==> config.mk <==
export PLATFORM = asap7
export DESIGN_NAME = tmds_multi_encoder
export DESIGN_NICKNAME = d
export VERILOG_FILES = /design/src/rtl/tmds_multi_encoder.sv
export SDC_FILE = /design/constraint.sdc
export NUM_CORES = 1
export LEC_CHECK = 0
export BUFFER_PORTS_ARGS = -buffer_cell BUFx2_ASAP7_75t_R
export CAP_MARGIN = 10
export CORE_ASPECT_RATIO = 1.25
export CORE_MARGIN = 1.2
export CORE_UTILIZATION = 55
export CORNER = TC
export CTS_CLUSTER_DIAMETER = 25
export DETAILED_ROUTE_END_ITERATION = 8
export HOLD_SLACK_MARGIN = 3.0
export PLACE_DENSITY = 0.86
export RECOVER_POWER = 50
export SLEW_MARGIN = 20
export SYNTH_ARGS = -nofsm -noshare
export SYNTH_HDL_FRONTEND = slang
export SYNTH_SLANG_ARGS = --single-unit
==> constraint.sdc <==
# times in ps, capacitances in fF
create_clock -name clklow -period 2170 [get_ports clklow]
set_input_delay 217 -clock clklow [delete_from_list [all_inputs] [get_ports clklow]]
set_output_delay 217 -clock clklow [all_outputs]
set_load 2 [all_outputs]
==> src/rtl/tmds_multi_encoder.sv <==
// NUM_CH-lane TMDS encoder: video 8b/10b with running disparity, control, TERC4 and guard-band
// symbols. Stage 1 builds the transition-minimised q_m word; stage 2 picks and registers the symbol.
module tmds_multi_encoder #(
    parameter int NUM_CH = 3,
    parameter int DISP_W = 5
) (
    input  logic                  clklow,
    input  logic                  reset,
    input  logic [2:0]            mode,
    input  logic [8*NUM_CH-1:0]   pix_data,
    input  logic [2*NUM_CH-1:0]   ctrl,
    input  logic [4*NUM_CH-1:0]   aux_data,
    output logic [10*NUM_CH-1:0]  q_out,
    output logic                  q_valid
);

    localparam logic [2:0] MODE_CTRL   = 3'd0;
    localparam logic [2:0] MODE_VIDEO  = 3'd1;
    localparam logic [2:0] MODE_DATA   = 3'd2;
    localparam logic [2:0] MODE_VGUARD = 3'd3;
    localparam logic [2:0] MODE_DGUARD = 3'd4;

    localparam logic [9:0] GUARD_EVEN = 10'b1011001100;
    localparam logic [9:0] GUARD_ODD  = 10'b0100110011;

    function automatic logic [3:0] popcount8(input logic [7:0] v);
        logic [3:0] n;
        n = 4'd0;
        for (int i = 0; i < 8; i++) begin
            n = n + 4'(v[i]);
        end
        return n;
    endfunction

    function automatic logic [9:0] terc4(input logic [3:0] a);
        logic [9:0] s;
        case (a)
            4'h0: s = 10'b1010011100;
            4'h1: s = 10'b1001100011;
            4'h2: s = 10'b1011100100;
            4'h3: s = 10'b1011100010;
            4'h4: s = 10'b0101110001;
            4'h5: s = 10'b0100011110;
            4'h6: s = 10'b0110001110;
            4'h7: s = 10'b0100111100;
            4'h8: s = 10'b1011001100;
            4'h9: s = 10'b0100111001;
            4'hA: s = 10'b0110011100;
            4'hB: s = 10'b1011000110;
            4'hC: s = 10'b1010001110;
            4'hD: s = 10'b1001110001;
            4'hE: s = 10'b0101100011;
            default: s = 10'b1011000011;
        endcase
        return s;
    endfunction

    function automatic logic [9:0] ctrl_sym(input logic [1:0] c);
        logic [9:0] s;
        case (c)
            2'b00: s = 10'b1101010100;
            2'b01: s = 10'b0010101011;
            2'b10: s = 10'b0101010100;
            default: s = 10'b1010101011;
        endcase
        return s;
    endfunction

    // Shared stage-1 state: every lane is in the same mode on a given symbol
    logic [2:0] mode_reg;
    logic       valid1_reg;
    logic       valid2_reg;

    always_ff @(posedge clklow) begin
        if (reset) begin
            mode_reg   <= MODE_CTRL;
            valid1_reg <= 1'b0;
            valid2_reg <= 1'b0;
        end else begin
            mode_reg   <= mode;
            valid1_reg <= 1'b1;
            valid2_reg <= valid1_reg;
        end
    end

    assign q_valid = valid2_reg;

    genvar gi;
    generate
        for (gi = 0; gi < NUM_CH; gi++) begin : g_lane
            localparam logic [9:0] VGUARD_SYM = ((gi % 2) == 0) ? GUARD_EVEN : GUARD_ODD;

            logic [7:0] d;
            logic [3:0] n1;
            logic       use_xnor;
            logic [8:0] qm_next;
            logic [8:0] qm_reg;
            logic [1:0] ctrl_reg;
            logic [3:0] aux_reg;

            assign d = pix_data[8*gi +: 8];

            always_comb begin
                n1         = popcount8(d);
                use_xnor   = (n1 > 4'd4) || ((n1 == 4'd4) && !d[0]);
                qm_next    = 9'd0;
                qm_next[0] = d[0];
                for (int i = 1; i < 8; i++) begin
                    qm_next[i] = use_xnor ? ~(qm_next[i-1] ^ d[i]) : (qm_next[i-1] ^ d[i]);
                end
                qm_next[8] = ~use_xnor;
            end

            always_ff @(posedge clklow) begin
                if (reset) begin
                    qm_reg   <= 9'd0;
                    ctrl_reg <= 2'd0;
                    aux_reg  <= 4'd0;
                end else begin
                    qm_reg   <= qm_next;
                    ctrl_reg <= ctrl[2*gi +: 2];
                    aux_reg  <= aux_data[4*gi +: 4];
                end
            end

            logic [3:0]               ones;
            logic signed [DISP_W-1:0] n1_s;
            logic signed [DISP_W-1:0] n0_s;
            logic signed [DISP_W-1:0] bal;
            logic signed [DISP_W-1:0] two_q8;
            logic signed [DISP_W-1:0] two_nq8;
            logic signed [DISP_W-1:0] cnt_reg;
            logic signed [DISP_W-1:0] cnt_next;
            logic [9:0]               vid_sym;
            logic signed [DISP_W-1:0] vid_cnt;
            logic [9:0]               sym_next;
            logic [9:0]               sym_reg;

            always_comb begin
                ones    = popcount8(qm_reg[7:0]);
                n1_s    = DISP_W'(ones);
                n0_s    = DISP_W'(4'd8 - ones);
                bal     = n1_s - n0_s;
                two_q8  = qm_reg[8] ? DISP_W'(2) : DISP_W'(0);
                two_nq8 = qm_reg[8] ? DISP_W'(0) : DISP_W'(2);
                if ((cnt_reg == 0) || (bal == 0)) begin
                    vid_sym = {~qm_reg[8], qm_reg[8], qm_reg[8] ? qm_reg[7:0] : ~qm_reg[7:0]};
                    vid_cnt = qm_reg[8] ? (cnt_reg + bal) : (cnt_reg - bal);
                end else if (((cnt_reg > 0) && (bal > 0)) || ((cnt_reg < 0) && (bal < 0))) begin
                    vid_sym = {1'b1, qm_reg[8], ~qm_reg[7:0]};
                    vid_cnt = cnt_reg + two_q8 - bal;
                end else begin
                    vid_sym = {1'b0, qm_reg[8], qm_reg[7:0]};
                    vid_cnt = cnt_reg + bal - two_nq8;
                end
            end

            // Any non-video symbol zeroes the disparity so each video period starts balanced
            always_comb begin
                sym_next = 10'd0;
                cnt_next = '0;
                if (valid1_reg) begin
                    case (mode_reg)
                        MODE_CTRL:   sym_next = ctrl_sym(ctrl_reg);
                        MODE_VIDEO: begin
                            sym_next = vid_sym;
                            cnt_next = vid_cnt;
                        end
                        MODE_DATA:   sym_next = terc4(aux_reg);
                        MODE_VGUARD: sym_next = VGUARD_SYM;
                        MODE_DGUARD: sym_next = (gi == 0) ? terc4({2'b11, ctrl_reg}) : GUARD_ODD;
                        default:     sym_next = 10'd0;
                    endcase
                end
            end

            always_ff @(posedge clklow) begin
                if (reset) begin
                    sym_reg <= 10'd0;
                    cnt_reg <= '0;
                end else begin
                    sym_reg <= sym_next;
                    cnt_reg <= cnt_next;
                end
            end

            assign q_out[10*gi +: 10] = sym_reg;
        end
    endgenerate

endmodule

==> results of run 1 <==
layer usage:
metal	vias to the layer above	wire length [um]	track usage, %
M7	-	0	0
M1	3092	-	-
M3	390	995	17.5
M4	53	152	1.66
M6	0	0	0
M5	0	59	2.58
M2	4118	692	18.2
cell type report:
cell class	instances	area [um^2]
Multi-Input combinational cell	633	72.7
Clock inverter	5	0.948
Fill cell	997	81.8
Tap cell	118	3.44
Inverter	153	6.69
Clock buffer	11	1.33
Timing Repair Buffer	79	5.77
Sequential cell	110	32.1
power groups by stage:
stage / Clock [W] / Sequential, W / Combinational [W]
2_1_floorplan: 0 / 0.0000769 / 0.000266
4_1_cts: 0.0000345 / 0.0000771 / 0.000280
6_report: 0.0000339 / 0.0000772 / 0.000280
3_3_place_gp: 0 / 0.0000797 / 0.000275
3_5_place_dp: 0 / 0.0000798 / 0.000278
5_1_grt: 0.0000362 / 0.0000777 / 0.000293
placed cells by master, fill, tap and decap left out, types with 2 or more instances in the layout:
cell type	n
AND2x2	74
AND3x1	40
AND4x1	13
AO21x1	66
AO221x1	6
AO22x1	10
AO32x1	16
AOI21x1	20
AOI221x1	2
BUFx10	2
BUFx2	78
BUFx4	9
DFFHQNx1	110
FAx1	40
INVx1	153
INVx5	2
MAJx2	6
NAND2x1	49
NOR2x1	27
NOR3x1	5
OA211x2	35
OA21x2	72
OA22x2	2
OAI21x1	19
OR2x2	13
OR3x1	19
OR4x1	2
XNOR2x1	2
XNOR2x2	69
XOR2x2	19
critical path: stages (launching register included):
cell and delay, ps:
DFFHQNx1 70, FAx1 79, FAx1 95, INVx1 20
FAx1 121, OR2x2 53, XOR2x2 35, XNOR2x2 31
INVx1 17, FAx1 41, FAx1 74, AND4x1 40
XNOR2x2 37, NAND2x1 9, OA211x2 27, OA21x2 21
cell families (layout without fill, tap and decap cells):
kind of cell,Yosys count,count (layout),synth area share [%]
xor gates and xnor gates,90,90,12.6
DFF,110,110,27.9
adders and majority gates,46,46,7.78
and+or+nand+nor,246,246,19.3
AOI/OAI and AO/OA,251,251,23.5
buffers and inverters,200,248,8.99
worst paths after layout:
check	cells after the start	end	from	slack [ps]
worst max register to register	15	g_lane[1].cnt_reg[4]$_SDFF_PP0_	g_lane[1].qm_reg[3]$_SDFF_PP0_	1387
worst min register to register	1	q_valid$_SDFF_PP0_	valid1_reg$_DFF_P_	59
worst min-delay path	1	q_valid$_SDFF_PP0_	valid1_reg$_DFF_P_	59
worst max-delay path	15	g_lane[1].cnt_reg[4]$_SDFF_PP0_	g_lane[1].qm_reg[3]$_SDFF_PP0_	1387
stage by stage:
step / cell area (um^2) / worst slack (ps) / utilization (%) / power, W
after floorplan: 115 / 1439 / - / 0.000343
after global placement: 121 / 1408 / 58.9 / 0.000354
after detailed placement: 121 / 1391 / 58.9 / 0.000358
after CTS: 123 / 1389 / 60.0 / 0.000391
after global routing: 123 / 1352 / 60.0 / 0.000407
final: 123 / 1387 / 60.0 / 0.000391
==> results.json, run 1 <==
{
  "status": "finished clean",
  "vdd_drop_max_uv": 1490,
  "finalHoldViolCount": 0,
  "drt_drc_violations_left": 0,
  "skew_ps": 4.92,
  "min_period_ps": 783,
  "post_cts.repair.setup_buffers": 0,
  "initial_core_util_pct": 56.2,
  "power.leakage_nw": 97.7,
  "row_count": 59,
  "overflow": 0,
  "first_pass_iters": 4,
  "synth.avg_cell_area_um2": 0.122,
  "yosysTopAreaCellShare_pct": 27.9,
  "die_area_um2": 285,
  "synth_area_um2": 115,
  "antenna_left": 0,
  "clockRootBuffer": "BUFx4",
  "hold_ws_ps": 59.2,
  "routabilityCongestion": 0.585,
  "num_io_pins": 78,
  "ys_ff_latch": 110,
  "synth_flop_cell": "DFFHQNx1",
  "global_route.usage.total_pct": 8.24,
  "yosysMostFrequentCell": "INVx1",
  "clock-sinks": 110,
  "synthTopCellsByCount": "153 x INVx1, 110 x DFFHQNx1, 74 x AND2x2",
  "grt_pass1_wl_mm": 3.14,
  "synth_cell_types": 36,
  "worst_slew_pin_slew_ps": 239,
  "grt_pass1_vias": 6999,
  "routedWlPerCell_um": 1.71,
  "internal_power_w": 0.000229,
  "synth_cells": 943,
  "h-tree-depth": 3,
  "power_density_mw_per_mm2": 3180,
  "hold_path.class": "reg -> reg",
  "finalCritPeriodShare_pct": 36.1,
  "fp.dieH_um": 18.6,
  "pwr-share-clk_pct": 8.7,
  "syn2layout_area_growth_pct": 6.80,
  "dr.first_iter.drc_count": 252,
  "arrival_ps": 839,
  "antenna_cells": 0,
  "via_per_inst": 6.90,
  "ctsResizeCount": 0,
  "crit_type": "reg -> reg",
  "synth_top_area_cell": "DFFHQNx1",
  "drv_slew": 0,
  "critPathLaunchType": "register",
  "rsz0062_at_grt": "no",
  "grt_max_degree": 52,
  "ctsHoldBuffers": 0,
  "dp_hpwl_mm": 1.51,
  "port_buffers": 77,
  "synth_seq_area_share_pct": 27.9,
  "endpoint_kind": "register",
  "cap_violations": 0,
  "finalSetupTns_ps": 0,
  "clkTransAtPathRegs_ps": 33,
  "setup_viol": 0,
  "cts_tree": "done",
  "power.share.switching_pct": 41.4,
  "final_nets": 1073,
  "instances_no_fill": 1109,
  "synth.area.top_cells": "DFFHQNx1 28%, XNOR2x2 9.6%, FAx1 7.1%",
  "cp_max_fo": 7,
  "crit_required_ps": 2227,
  "comb_power_share_pct": 71.6,
  "die_x_um": 15.3,
  "dp_cells": 1093,
  "synth_nets": 1030,
  "slew_headroom_pct": 25.2,
  "p_sw_w": 0.000162,
  "drt-total-wl_mm": 1.90,
  "clockBufferDepth": 2,
  "seq_power_share_pct": 19.7,
  "fp.coreArea_um2": 205,
  "async_flop_share_pct": 0,
  "vias": 7653,
  "yosysWarnings": 1,
  "clk_latency_ps": 68,
  "drive_gt1_share_pct": 39.3,
  "cts_buffers": 9,
  "fmax_ghz": 1.28
}
No activity file was read; power rests on OpenSTA's default activity.
==> run 2: changes to the inputs <==
ABC_AREA = 1   (was not set)
clock period = 740 ps   (was 2170 ps; I/O delays follow)
==> results.json, run 2 <==
{
  "status": "finished clean",
  "synth_nets": 1035,
  "crit_required_ps": 791,
  "num_io_pins": 78,
  "stdcell_area_um2": 123,
  "min_period_ps": 703,
  "setup_viol": 0,
  "endpoint_kind": "register",
  "fp.dieH_um": 18.5,
  "drv_slew": 0,
  "synth-compound-area-share_pct": 27.6,
  "finalSetupTns_ps": 0,
  "ctsHoldBuffers": 0,
  "die_area_um2": 282,
  "slew_headroom_pct": 24.7,
  "synth-simple-area-share_pct": 18.7,
  "cts_buffers": 9,
  "dr.first_iter.drc_count": 181,
  "synth.avg_cell_area_um2": 0.120,
  "yosysMostFrequentCell": "INVx1",
  "syn2layout_area_growth_pct": 8.53,
  "synth_area_um2": 114,
  "routabilityCongestion": 0.573,
  "yosysTopAreaCellShare_pct": 28.3,
  "most-common-layout-cells": "200 x INVx1, 110 x DFFHQNx1, 102 x AOI21x1, 83 x NOR2x1, 78 x BUFx2",
  "critPathLaunchType": "register",
  "row_count": 58,
  "hold_path.class": "in -> reg",
  "grt_pass1_vias": 7316,
  "n_fill_cell": 1047,
  "power.share.switching_pct": 46.8,
  "final_nets": 1111,
  "antenna_cells": 0,
  "rsz0062_at_grt": "no",
  "cap_violations": 0,
  "final_common_cell": "INVx1",
  "worst_slew_pin_slew_ps": 241,
  "synth_comb_area_leader": "compound AO/OA/AOI/OAI gates",
  "synth.area.top_cells": "DFFHQNx1 28%, AOI21x1 10%, INVx1 7.7%",
  "synth_cells": 948,
  "antenna_left": 0,
  "die_x_um": 15.3,
  "postPlaceCellArea_um2": 121,
  "crit_type": "reg -> reg",
  "vias": 7476,
  "synth_seq_area_share_pct": 28.3,
  "cp_num_buf_inv": 3,
  "clockRootBuffer": "BUFx4",
  "internal_power_w": 0.000557,
  "drt-total-wl_mm": 1.92,
  "cpMaxStageDelayCell": "FAx1",
  "synth_top_area_cell": "DFFHQNx1",
  "ys_ff_latch": 110,
  "synth_cell_types": 36,
  "skew_ps": 6.27,
  "first_pass_iters": 4,
  "path_cells": "FAx1 -> FAx1 -> INVx1 -> FAx1 -> NOR2x1 -> INVx1 -> AOI21x1 -> NOR2x1 -> FAx1 -> FAx1 -> BUFx3 -> OR3x1 -> AOI21x1 -> AOI21x1 -> AOI21x1",
  "slowest_delay_ps": 94,
  "cp_max_fo": 4,
  "vdd_drop_max_uv": 3190,
  "pwr-share-clk_pct": 9.2,
  "initial_core_util_pct": 56.6,
  "arrival_ps": 754,
  "synth_flop_cell": "DFFHQNx1",
  "dpl_worst_slack_ps": 46.3,
  "ctsResizeCount": 0,
  "fp.coreArea_um2": 200,
  "hold_ws_ps": 19.1,
  "grt_pass1_wl_mm": 3.19,
  "clockBufferDepth": 2,
  "dp_hpwl_mm": 1.63,
  "drt_drc_violations_left": 0,
  "via_per_inst": 6.53,
  "cp_common_cell": "FAx1",
  "finalHoldViolCount": 0,
  "comb_power_share_pct": 69.8,
  "drive_gt1_share_pct": 27.2,
  "fin_ws_ps": 37.2,
  "fmax_ghz": 1.42,
  "routedWlPerCell_um": 1.68,
  "clk_latency_ps": 69,
  "global_route.usage.total_pct": 8.51,
  "p_sw_w": 0.000491,
  "power_density_mw_per_mm2": 8510,
  "synthTopCellsByCount": "200 x INVx1, 110 x DFFHQNx1, 102 x AOI21x1",
  "power.leakage_nw": 94.6,
  "finalCritPeriodShare_pct": 95.0,
  "seq_power_share_pct": 21.0,
  "yosysWarnings": 1,
  "async_flop_share_pct": 0,
  "synthXorXnorAreaFrac_pct": 8.39,
  "instances_no_fill": 1145,
  "post_cts.repair.setup_buffers": 0,
  "dp_cells": 1129,
  "synth_fa_ha_area_share_pct": 7.19,
  "h-tree-depth": 3,
  "clock-sinks": 110,
  "cts_tree": "done",
  "overflow": 0,
  "clkTransAtPathRegs_ps": 34,
  "port_buffers": 77,
  "grt_max_degree": 33,
  "critical-path-top-delay-family": "adder cells"
}
## run 2: cell types whose count changed in the layout (fill, tap and decap cells not counted), sizes merged, moves of 14 or more
cell | before | now
OA21 | 72 | 58
NOR2 | 27 | 83
XNOR2 | 71 | 12
AOI21 | 20 | 102
OA211 | 35 | 12
INV | 156 | 209
OAI21 | 19 | 48
AND2 | 74 | 31
AO21 | 66 | 47
XOR2 | 19 | 47
## run 2: per-stage QoR
step	total power (W)	utilization, %
floorplan	0.000895	-
global placement	0.000947	60.3
detailed placement	0.000958	60.5
CTS	0.00105	61.5
global route	0.00109	61.5
finish	0.00105	61.5
## run 2: power by group through the flow
stage / Combinational, W / Sequential, W / Clock (W)
CTS: 0.000731 / 0.000220 / 0.0000974
global placement: 0.000719 / 0.000227 / 0
floorplan: 0.000671 / 0.000224 / 0
detailed placement: 0.000730 / 0.000228 / 0
finish: 0.000731 / 0.000220 / 0.0000969
global route: 0.000765 / 0.000221 / 0.000102
## run 2: cell families after synthesis
family | count (synthesis)
compound gates | 284
simple gates | 229
buf+inv | 226
flops | 110
xor+xnor | 59
fa+ha+maj | 40
## run 2: path summary, 6_finish.rpt
path / start / end / slack, ps / cells after the start
setup / recovery: g_lane[2].qm_reg[1]$_SDFF_PP0_ / g_lane[2].cnt_reg[4]$_SDFF_PP0_ / 37 / 15
hold / removal: ctrl[2] / g_lane[1].ctrl_reg[0]$_SDFF_PP0_ / 19 / 2
setup reg to reg: g_lane[2].qm_reg[1]$_SDFF_PP0_ / g_lane[2].cnt_reg[4]$_SDFF_PP0_ / 37 / 15
hold reg to reg: valid1_reg$_DFF_P_ / q_valid$_SDFF_PP0_ / 57 / 1
## run 2: cell type report
type / instances / area, um^2 / area share [%]
Multi-Input combinational cell: 612 / 70.2 / 57.0
Sequential cell: 110 / 32.1 / 26.0
Inverter: 206 / 9.16 / 7.43
Timing Repair Buffer: 85 / 6.42 / 5.21
Tap cell: 116 / 3.38 / 2.75
Clock buffer: 12 / 1.36 / 1.10
Clock inverter: 4 / 0.642 / 0.521
## run 2: worst register-to-register path, stage by stage (launching register included)
cell	delay (ps)
DFFHQNx1	73
FAx1	84
FAx1	83
INVx1	19
FAx1	94
NOR2x1	38
INVx1	18
AOI21x1	30
NOR2x1	38
FAx1	51
FAx1	57
BUFx3	29
OR3x1	33
AOI21x1	15
AOI21x1	14
AOI21x1	13
## run 2: metal layers
metal / routed length (um) / track usage, % / vias to the layer above / share of wire, %
M1: - / - / 3066 / -
M2: 671 / 17.7 / 4044 / 35
M3: 1060 / 19.3 / 306 / 55
M4: 139 / 1.95 / 60 / 7.2
M5: 53 / 2.01 / 0 / 2.8
M6: 0 / 0 / 0 / 0
M7: 0 / 0 / - / 0
==> run 3: changes to the inputs <==
CORE_UTILIZATION = 56   (was 55)
PLACE_DENSITY = 0.87   (was 0.86)
==> results.json, run 3 (same netlist as run 2, synthesis figures left out) <==
{
  "antenna_left": 0,
  "cp_common_cell": "FAx1",
  "internal_power_w": 0.000570,
  "n_fill_cell": 995,
  "drv_slew": 0,
  "min_period_ps": 705,
  "stdcell_area_um2": 123,
  "clockRootBuffer": "BUFx4",
  "postPlaceCellArea_um2": 121,
  "grt_max_degree": 33,
  "clk_latency_ps": 69,
  "clkTransAtPathRegs_ps": 34,
  "slew_headroom_pct": 42.8,
  "skew_ps": 5.87,
  "grt_pass1_vias": 7163,
  "global_route.usage.total_pct": 8.54,
  "critPathLaunchType": "register",
  "die_x_um": 15.1,
  "dp_hpwl_mm": 1.60,
  "multi_input_area_um2": 70.2,
  "vias": 7371,
  "finalCritPeriodShare_pct": 95.2,
  "first_pass_iters": 4,
  "slowest_delay_ps": 94,
  "overflow": 0,
  "cap_violations": 0,
  "seq_power_share_pct": 20.7,
  "initial_core_util_pct": 57.1,
  "antenna_cells": 0,
  "via_per_inst": 6.45,
  "arrival_ps": 756,
  "post_cts.repair.setup_buffers": 0,
  "h-tree-depth": 3,
  "rsz0062_at_grt": "no",
  "p_sw_w": 0.000490,
  "clock-sinks": 110,
  "grt_pass1_wl_mm": 3.18,
  "cts_buffers": 9,
  "final_nets": 1109,
  "utilization_pct": 62.0,
  "routabilityCongestion": 0.571,
  "fp.coreArea_um2": 199,
  "status": "finished clean",
  "power.leakage_nw": 94.6,
  "ctsResizeCount": 0,
  "drt_drc_violations_left": 0,
  "cp_max_fo": 4,
  "path_cells": "FAx1 -> FAx1 -> INVx1 -> FAx1 -> NOR2x1 -> INVx1 -> AOI21x1 -> NOR2x1 -> FAx1 -> FAx1 -> BUFx3 -> OR3x1 -> AOI21x1 -> AOI21x1 -> AOI21x1",
  "dr.first_iter.drc_count": 168,
  "finalHoldViolCount": 0,
  "crit_type": "reg -> reg",
  "syn2layout_area_growth_pct": 8.58,
  "row_count": 58,
  "hold_path.class": "in -> reg",
  "finalSetupTns_ps": 0,
  "ctsHoldBuffers": 0,
  "fp.dieH_um": 18.3,
  "fin_ws_ps": 35.4,
  "setup_viol": 0,
  "vdd_drop_max_uv": 2620,
  "endpoint_kind": "register",
  "cts_tree": "done",
  "final_common_cell": "INVx1",
  "fmax_ghz": 1.42,
  "worst_slew_pin_slew_ps": 183,
  "crit_required_ps": 791,
  "dpl_worst_slack_ps": 44.7,
  "fin_total_pwr_w": 0.00106,
  "pwr-share-clk_pct": 10.3,
  "clockBufferDepth": 2,
  "power.share.switching_pct": 46.3,
  "num_io_pins": 78,
  "port_buffers": 77,
  "die_area_um2": 277,
  "most-common-layout-cells": "200 x INVx1, 110 x DFFHQNx1, 102 x AOI21x1, 83 x NOR2x1, 79 x BUFx2",
  "ff_latch_area_um2": 32.1,
  "drt-total-wl_mm": 1.89,
  "cpMaxStageDelayCell": "FAx1",
  "drive_gt1_share_pct": 27.1,
  "routedWlPerCell_um": 1.65,
  "power_density_mw_per_mm2": 8600,
  "comb_power_share_pct": 68.9
}
[run 3: cell types whose count changed in the layout (fill, tap and decap cells not counted), sizes merged]
cell | before | now
INV | 209 | 208
BUF | 97 | 96
[run 3: worst paths after layout]
check                                  from                         endpoint  slack (ps)  depth (start not counted)
max          g_lane[2].qm_reg[1]$_SDFF_PP0_  g_lane[2].cnt_reg[4]$_SDFF_PP0_          35                         15
min                                 mode[0]           mode_reg[0]$_SDFF_PP0_          20                          2
max reg2reg  g_lane[2].qm_reg[1]$_SDFF_PP0_  g_lane[2].cnt_reg[4]$_SDFF_PP0_          35                         15
min reg2reg                        register  g_lane[2].sym_reg[8]$_SDFF_PP0_          59                          2
[run 3: layout make-up]
class | instances | share of cell area [%]
multi-input combinational | 612 | 56.9
sequential | 110 | 26.0
inverter | 206 | 7.43
timing repair buffer | 83 | 4.96
tap | 116 | 2.74
clock buffer | 13 | 1.45
clock inverter | 3 | 0.461
[run 3: critical path, delay by kind of cell (launching register included)]
| kind | cells | cell delay, ps |
|---|---|---|
| adders and majority gates | 5 | 368 |
| buffers and inverters | 3 | 66 |
| AOI/OAI and AO/OA | 4 | 70 |
| and+or+nand+nor | 3 | 107 |
| DFF | 1 | 74 |
[run 3: per-stage QoR]
| step | hold WS (ps) | instances |
|---|---|---|
| finish | 20.3 | 1143 |
| detailed placement | 61.9 | 1127 |
| global route | 15.0 | 1143 |
| global placement | 61.6 | 1127 |
| CTS | 19.0 | 1143 |
| floorplan | 53.6 | 948 |
[run 3: power groups by stage]
| stage | Combinational [W] | Sequential (W) | Clock, W |
|---|---|---|---|
| after floorplan | 0.000671 | 0.000224 | 0 |
| after global placement | 0.000719 | 0.000227 | 0 |
| after detailed placement | 0.000730 | 0.000228 | 0 |
| after CTS | 0.000731 | 0.000220 | 0.000110 |
| after global routing | 0.000765 | 0.000221 | 0.000115 |
| final | 0.000730 | 0.000220 | 0.000110 |
[run 3: per-layer routing]
metal	vias up	track usage [%]	wire, um
M1	3063	-	-
M2	3949	17.7	642
M3	306	19.3	1060
M4	53	1.98	138
M5	0	2.09	53
M6	0	0	0
M7	-	0	0
